[config.mk]
export PLATFORM = asap7
export DESIGN_NAME = branch_predictor
export DESIGN_NICKNAME = d
export VERILOG_FILES = /design/src/rtl/branch_predictor.sv
export SDC_FILE = /design/constraint.sdc
export NUM_CORES = 1
export LEC_CHECK = 0
export BUFFER_PORTS_ARGS = -buffer_cell BUFx4_ASAP7_75t_R
export CAP_MARGIN = 20
export CORE_MARGIN = 1
export CORE_UTILIZATION = 41
export CORNER = TC
export DETAILED_ROUTE_END_ITERATION = 12
export PLACE_DENSITY = 0.67
export SYNTH_ARGS = -nofsm -noshare
export SYNTH_HDL_FRONTEND = slang
export SYNTH_SLANG_ARGS = --single-unit
[constraint.sdc]
# times in ps, capacitances in fF
create_clock -name clk_i -period 320 [get_ports clk_i]
set_input_delay 16 -clock clk_i [delete_from_list [all_inputs] [get_ports clk_i]]
set_output_delay 16 -clock clk_i [all_outputs]
set_load 2 [all_outputs]
[src/rtl/branch_predictor.sv]
// Branch predictor: a table of 2-bit saturating counters indexed by PC bits, with a
// zero-latency prediction read and saturating branch and miss statistics counters.
module branch_predictor #(
    parameter int IDX_W = 2,
    parameter int CNT_W = 16
) (
    input  logic             clk_i,
    input  logic             rst_i,
    input  logic [IDX_W-1:0] predict_idx_i,
    output logic             predict_o,
    input  logic             update_valid_i,
    input  logic [IDX_W-1:0] update_idx_i,
    input  logic             taken_i,
    input  logic             pred_taken_i,
    input  logic             stall_i,
    output logic             mispredict_o,
    output logic [CNT_W-1:0] branch_cnt_o,
    output logic [CNT_W-1:0] miss_cnt_o
);

    localparam int ENTRIES = 1 << IDX_W;
    localparam logic [CNT_W-1:0] CNT_MAX = '1;

    typedef enum logic [1:0] {
        STRONG_NT = 2'b00,
        WEAK_NT   = 2'b01,
        WEAK_T    = 2'b10,
        STRONG_T  = 2'b11
    } bp_state_e;

    function automatic bp_state_e step_state(input bp_state_e cur, input logic taken);
        bp_state_e nxt;
        nxt = cur;
        case (cur)
            STRONG_NT: nxt = taken ? WEAK_NT  : STRONG_NT;
            WEAK_NT:   nxt = taken ? WEAK_T   : STRONG_NT;
            WEAK_T:    nxt = taken ? STRONG_T : WEAK_NT;
            STRONG_T:  nxt = taken ? STRONG_T : WEAK_T;
            default:   nxt = cur;
        endcase
        return nxt;
    endfunction

    logic               upd_en;
    logic [ENTRIES-1:0] pred_vec;

    // A stalled branch is re-presented later, so it must leave no trace now.
    assign upd_en       = update_valid_i & ~stall_i;
    assign mispredict_o = update_valid_i & (taken_i ^ pred_taken_i);
    assign predict_o    = pred_vec[predict_idx_i];

    genvar gi;
    generate
        for (gi = 0; gi < ENTRIES; gi++) begin : g_entry
            bp_state_e state_q;
            bp_state_e state_d;
            logic      hit;

            // upd_en gates the index compare so a floating index on idle cycles is harmless.
            assign hit = upd_en && (update_idx_i == IDX_W'(gi));

            always_comb begin
                state_d = state_q;
                if (hit) begin
                    state_d = step_state(state_q, taken_i);
                end
            end

            always_ff @(posedge clk_i or negedge rst_i) begin
                if (!rst_i) begin
                    state_q <= STRONG_T;
                end else begin
                    state_q <= state_d;
                end
            end

            assign pred_vec[gi] = state_q[1];
        end
    endgenerate

    logic [CNT_W-1:0] branch_cnt_q, branch_cnt_d;
    logic [CNT_W-1:0] miss_cnt_q,   miss_cnt_d;

    always_comb begin
        branch_cnt_d = branch_cnt_q;
        miss_cnt_d   = miss_cnt_q;
        if (upd_en) begin
            if (branch_cnt_q != CNT_MAX) begin
                branch_cnt_d = branch_cnt_q + CNT_W'(1);
            end
            if (mispredict_o && (miss_cnt_q != CNT_MAX)) begin
                miss_cnt_d = miss_cnt_q + CNT_W'(1);
            end
        end
    end

    always_ff @(posedge clk_i or negedge rst_i) begin
        if (!rst_i) begin
            branch_cnt_q <= '0;
            miss_cnt_q   <= '0;
        end else begin
            branch_cnt_q <= branch_cnt_d;
            miss_cnt_q   <= miss_cnt_d;
        end
    end

    assign branch_cnt_o = branch_cnt_q;
    assign miss_cnt_o   = miss_cnt_q;

endmodule

After elaboration in Yosys (flattened, before gate mapping) --
Cells that the tools add are included.
Operators by class: add/subtract/negate cells 2, $mul 0, divide/modulo/power cells 0, magnitude comparators 1, eq/ne operators 17, shifts and indexed selects 0, multiplexer cells 10, bitwise operators 4, reduce and logical (&&, ||, !) cells 12
Operators with widths (count):
- adder 16 x 1 -> 16 bit (second input constant) | 2
- inequality test 16 bit (second input constant) | 2
- one-hot mux 2 bit (4 select lines) | 4
- == test 2 bit (second input constant) | 10
- == test 2 x 1 -> 1 bit (second input constant) | 5
- zero test 2 bit | 5
- logical AND 1 bit | 5
- two-way mux 2 bit | 2
- AND reduction 2 bit | 2
- < comparator 2 x 3 -> 1 bit (second input constant) | 1
- two-way mux 1 bit | 3
- bitwise AND 1 bit | 2
- binary-select mux 1 bit (select 2 bit) | 1
- inverter 1 bit | 1
- bitwise XOR 1 bit | 1
Storage, ports and cells: bits in registers 40, bits in latches 0, RAM bits 0, ROM bits 0, input bits 10, output and inout bits 34, word-level logic and storage cells 52, memories 0

Longest topological paths before layout --
depth in word-level cells 4, gate-level depth with buffers 5, gate-level depth less buffers 4

Worst setup path before layout --
No wires, ideal clock.
kind reg-to-reg, from register miss_cnt_q[5], in the netlist miss_cnt_o[5], to register miss_cnt_q[13], in the netlist miss_cnt_o[13], library setup time 27.1 ps, arrival 258.5 ps, data required time 292.9 ps, slack 34.4 ps, cell stages (with the launch flop) 5, path buffers 0, clock period less this slack 285.6 ps, cells stage by stage DFFASRHQNx1 > OR4x1 > OR5x1 > OR4x1 > XNOR2x1
Between the ends: cells in the longest elaborated chain, start to end 3, elaborated cells on any way between the ends 4, those cells by class 1 x add/sub; 1 x eq/ne; 2 x reduce/logical
RTL lines:
- from (decl) | line 82 | logic [CNT_W-1:0] miss_cnt_q, miss_cnt_d;
- from (signal assigned) | line 103 | miss_cnt_q <= miss_cnt_d;
- branches (longest 3 deep; another with adder 16 x 1 -> 16 bit)
Several ways; the timed one is not identified. A chain may end at the register's enable or synchronous reset.

Final worst setup path --
from register miss_cnt_q[6], in the netlist miss_cnt_o[6], to register miss_cnt_q[13], in the netlist miss_cnt_o[13]
Same word-level chain as after synthesis.

==> summary.txt <==
Yosys
  – Yosys top cell by area: DFFASRHQNx1
  – Post-Syn Instances: 225
  – Post-synth design cell area: 32.6 µm²
  – Synth Warn #: 1
  – Post-synthesis adder-cell area fraction: 0
  – Simple-Gate Fraction of Synth Area: 0.224
  – Compound-Gate Fraction of Synth Area: 0.133
  – Register area share after synthesis: 0.464
  – Cell variety after synth: 25
  – Leading post-synthesis cells by cell area: DFFASRHQNx1, XNOR2x2, INVx1
  – Post-synth top area share: 0.464
  – #FFs+latches synth: 40
  – Syn_area_per_cell: 0.145 µm²
  – Largest family of logic cells by synthesized area: simple AND/OR/NAND/NOR gates
  – Xor and xnor area share after synthesis: 0.109

STA
  – Unrepaired setup endpoints after global routing: false
  – Peak Freq: 3440 MHz
  – Fin Clk Skew: 5.81 ps
  – Hold Violations, Final: 0
  – Slew @ Worst Pin: 147 ps
  – Slew Limit Fails: 0
  – Max_slew headroom: 0.542
  – Setup TNS: 0 ps
  – Fin Hold WS: 6.09 ps
  – Fin crit share: 0.907
  – Final setup viols: 0
  – Post-layout min period: 290 ps

Setup path
  – Worst-case reg-to-reg path depth: 4
  – Worst Setup End Kind: flop
  – Required @ worst endpoint: 356 ps
  – R2R setup slack: 30 ps
  – Setup crit start kind: flop
  – Setup CP Type: flop to flop
  – Worst-path fanout max: 6
  – Crit Reg-Reg Startpoint: miss_cnt_o[6]
  – RR Endpoint: miss_cnt_o[13]
  – Worst Path Arrival: 326 ps

Layout
  – Most frequent cells in the layout: INVx1, BUFx4, DFFASRHQNx1, TIEHIx1, XNOR2x2
  – Synth-to-Final Area Change: 29.1%
  – Layout fillers: 416
  – Antenna cells: 0
  – Most common cell after layout, fill and taps aside: INVx1
  – Layout cell share with drive strength beyond 1: 0.302
  – Nets: 334

Clocking
  – CTS Buffer Depth: 2
  – H-tree levels: 2
  – Sink Count: 40
  – Number of setup buffers added after CTS: 0
  – Root Buffer: BUFx2
  – TritonCTS clock tree: done
  – TritonCTS Buffers: 5
  – Clk Latency, worst-skew pair: 55 ps
  – CTS clock-pin slew for the worst setup and hold paths: 40 ps

Routing
  – Remaining DRCs: 0
  – Antenna Nets Post-Route: 0
  – Total wire length: 610 µm
  – Vias: 2,422
  – Vias per cell: 6.23
  – Initial drt markers: 47
  – Drt pass-1 iters: 3
  – DR WL/cell: 1.57 µm

Floorplan
  – Row cnt: 32
  – Top-level I/O count: 44
  – Die X: 10.9 µm
  – Chip Height: 10.9 µm
  – Core area: 76.5 µm²
  – Die Footprint: 119 µm²
  – Initial Util: 0.427

Hold path
  – WHS Path Cells: 4
  – Hold wc startpoint: update_valid_i
  – Min-delay worst type: input port to flop
  – Worst hold endpoint: g_entry[3].state_q[0]

GRT
  – First-pass GRT wire length: 989 µm
  – Remaining Overflow, GRT: 0
  – Vias in the first global route: 2,184
  – Largest net degree at the start of global routing: 33
  – GR Util All Layers: 0.0632

Pwr
  – Worst vdd ir: 3.22 mV
  – Leak: 30.4 nW
  – P per Cell Area: 14,600 mW/mm²
  – Final Power: 0.000616 W

Place
  – Placer Congestion: 0.545
  – Port Buffers: 43
  – DP Wirelength: 458 µm

Job
  – Max-cap violation count: 0

Status
  – Outcome: completed
## cell usage after synthesis
library cell	number
AOI21x1	10
AO21x1	8
AOI211x1	3
OA211x2	2
NOR2x1	14
OR5x1	5
NOR3x1	3
TIEHIx1	1
AOI22x1	2
AND4x1	6
OAI21x1	7
XOR2x2	1
DFFASRHQNx1	40
AND3x1	10
XNOR2x2	20
NAND2x1	3
OA21x2	6
AND5x1	2
INVx1	46
AND2x2	4
OR3x1	10
OR2x2	1
XNOR2x1	1
BUFx2	3
OR4x1	17
## per-stage QoR
step,utilization,std cells,setup WS (ps),cell area (µm²)
after global placement,0.536,375,37.9,41.0
after detailed placement,0.536,375,34.2,41.0
after floorplan,-,264,34.4,34.4
final,0.551,389,29.7,42.2
after global routing,0.551,389,22.7,42.2
after CTS,0.551,389,29.9,42.2
## sequential cells by signal, indices dropped and copies added (netlist names)
register,count
branch_cnt_o,16
miss_cnt_o,16
g_entry.state_q,8
## report_power, final
group | internal (W) | total (W) | switching, W
Sequential | 0.000202 | 0.000253 | 0.0000505
Combinational | 0.000155 | 0.000283 | 0.000128
Clock | 0.0000298 | 0.0000801 | 0.0000504
Total | 0.000387 | 0.000616 | 0.000229
## critical path, stage by stage (launching register included)
cell         delay (ps)
DFFASRHQNx1          76
OR4x1                57
OR5x1                72
OR4x1                51
XNOR2x1              15
## worst max path at each step
| stage | start | to | slack, ps | cells past startpoint |
|---|---|---|---|---|
| floorplan | miss_cnt_o[5] | miss_cnt_o[13] | 34 | 4 |
| global placement | miss_cnt_o[4] | miss_cnt_o[13] | 38 | 4 |
| detailed placement | miss_cnt_o[2] | miss_cnt_o[13] | 34 | 4 |
| CTS | miss_cnt_o[6] | miss_cnt_o[13] | 30 | 4 |
| global route | miss_cnt_o[6] | miss_cnt_o[13] | 23 | 4 |
| finish | miss_cnt_o[6] | miss_cnt_o[13] | 30 | 4 |
## layer usage
layer,up-vias,wire [µm],global-route usage
M7,-,0,0
M6,0,0,0
M5,0,18,0.0207
M4,29,51,0.0219
M3,125,298,0.123
M2,1352,242,0.144
M1,916,-,-
## cells by family (layout without fill, tap and decap cells)
logic type / count (synthesis) / after routing
AND/OR/NAND/NOR: 75 / 75
XOR/XNOR: 22 / 22
flip-flops: 40 / 40
AO/OA/AOI/OAI: 38 / 38
buffers and inverters: 49 / 110
other: 1 / 40
## final cells by class
cell class,count,area (µm²),share of cell area
clock buffer,6,0.539,0.0128
clock inverter,2,0.175,0.00415
inverter,46,2.01,0.0477
multi-input combinational,135,15.2,0.361
sequential,40,15.2,0.360
tap,64,1.87,0.0443
tie,40,1.75,0.0415
timing repair buffer,56,5.44,0.129
## timing repair
action | CTS | global route
gates resized for setup | 0 | 0
hold buffers | 6 | 0
hold endpoints to repair | 46 | 0
Note: power is estimated with default switching activity, not from simulation.
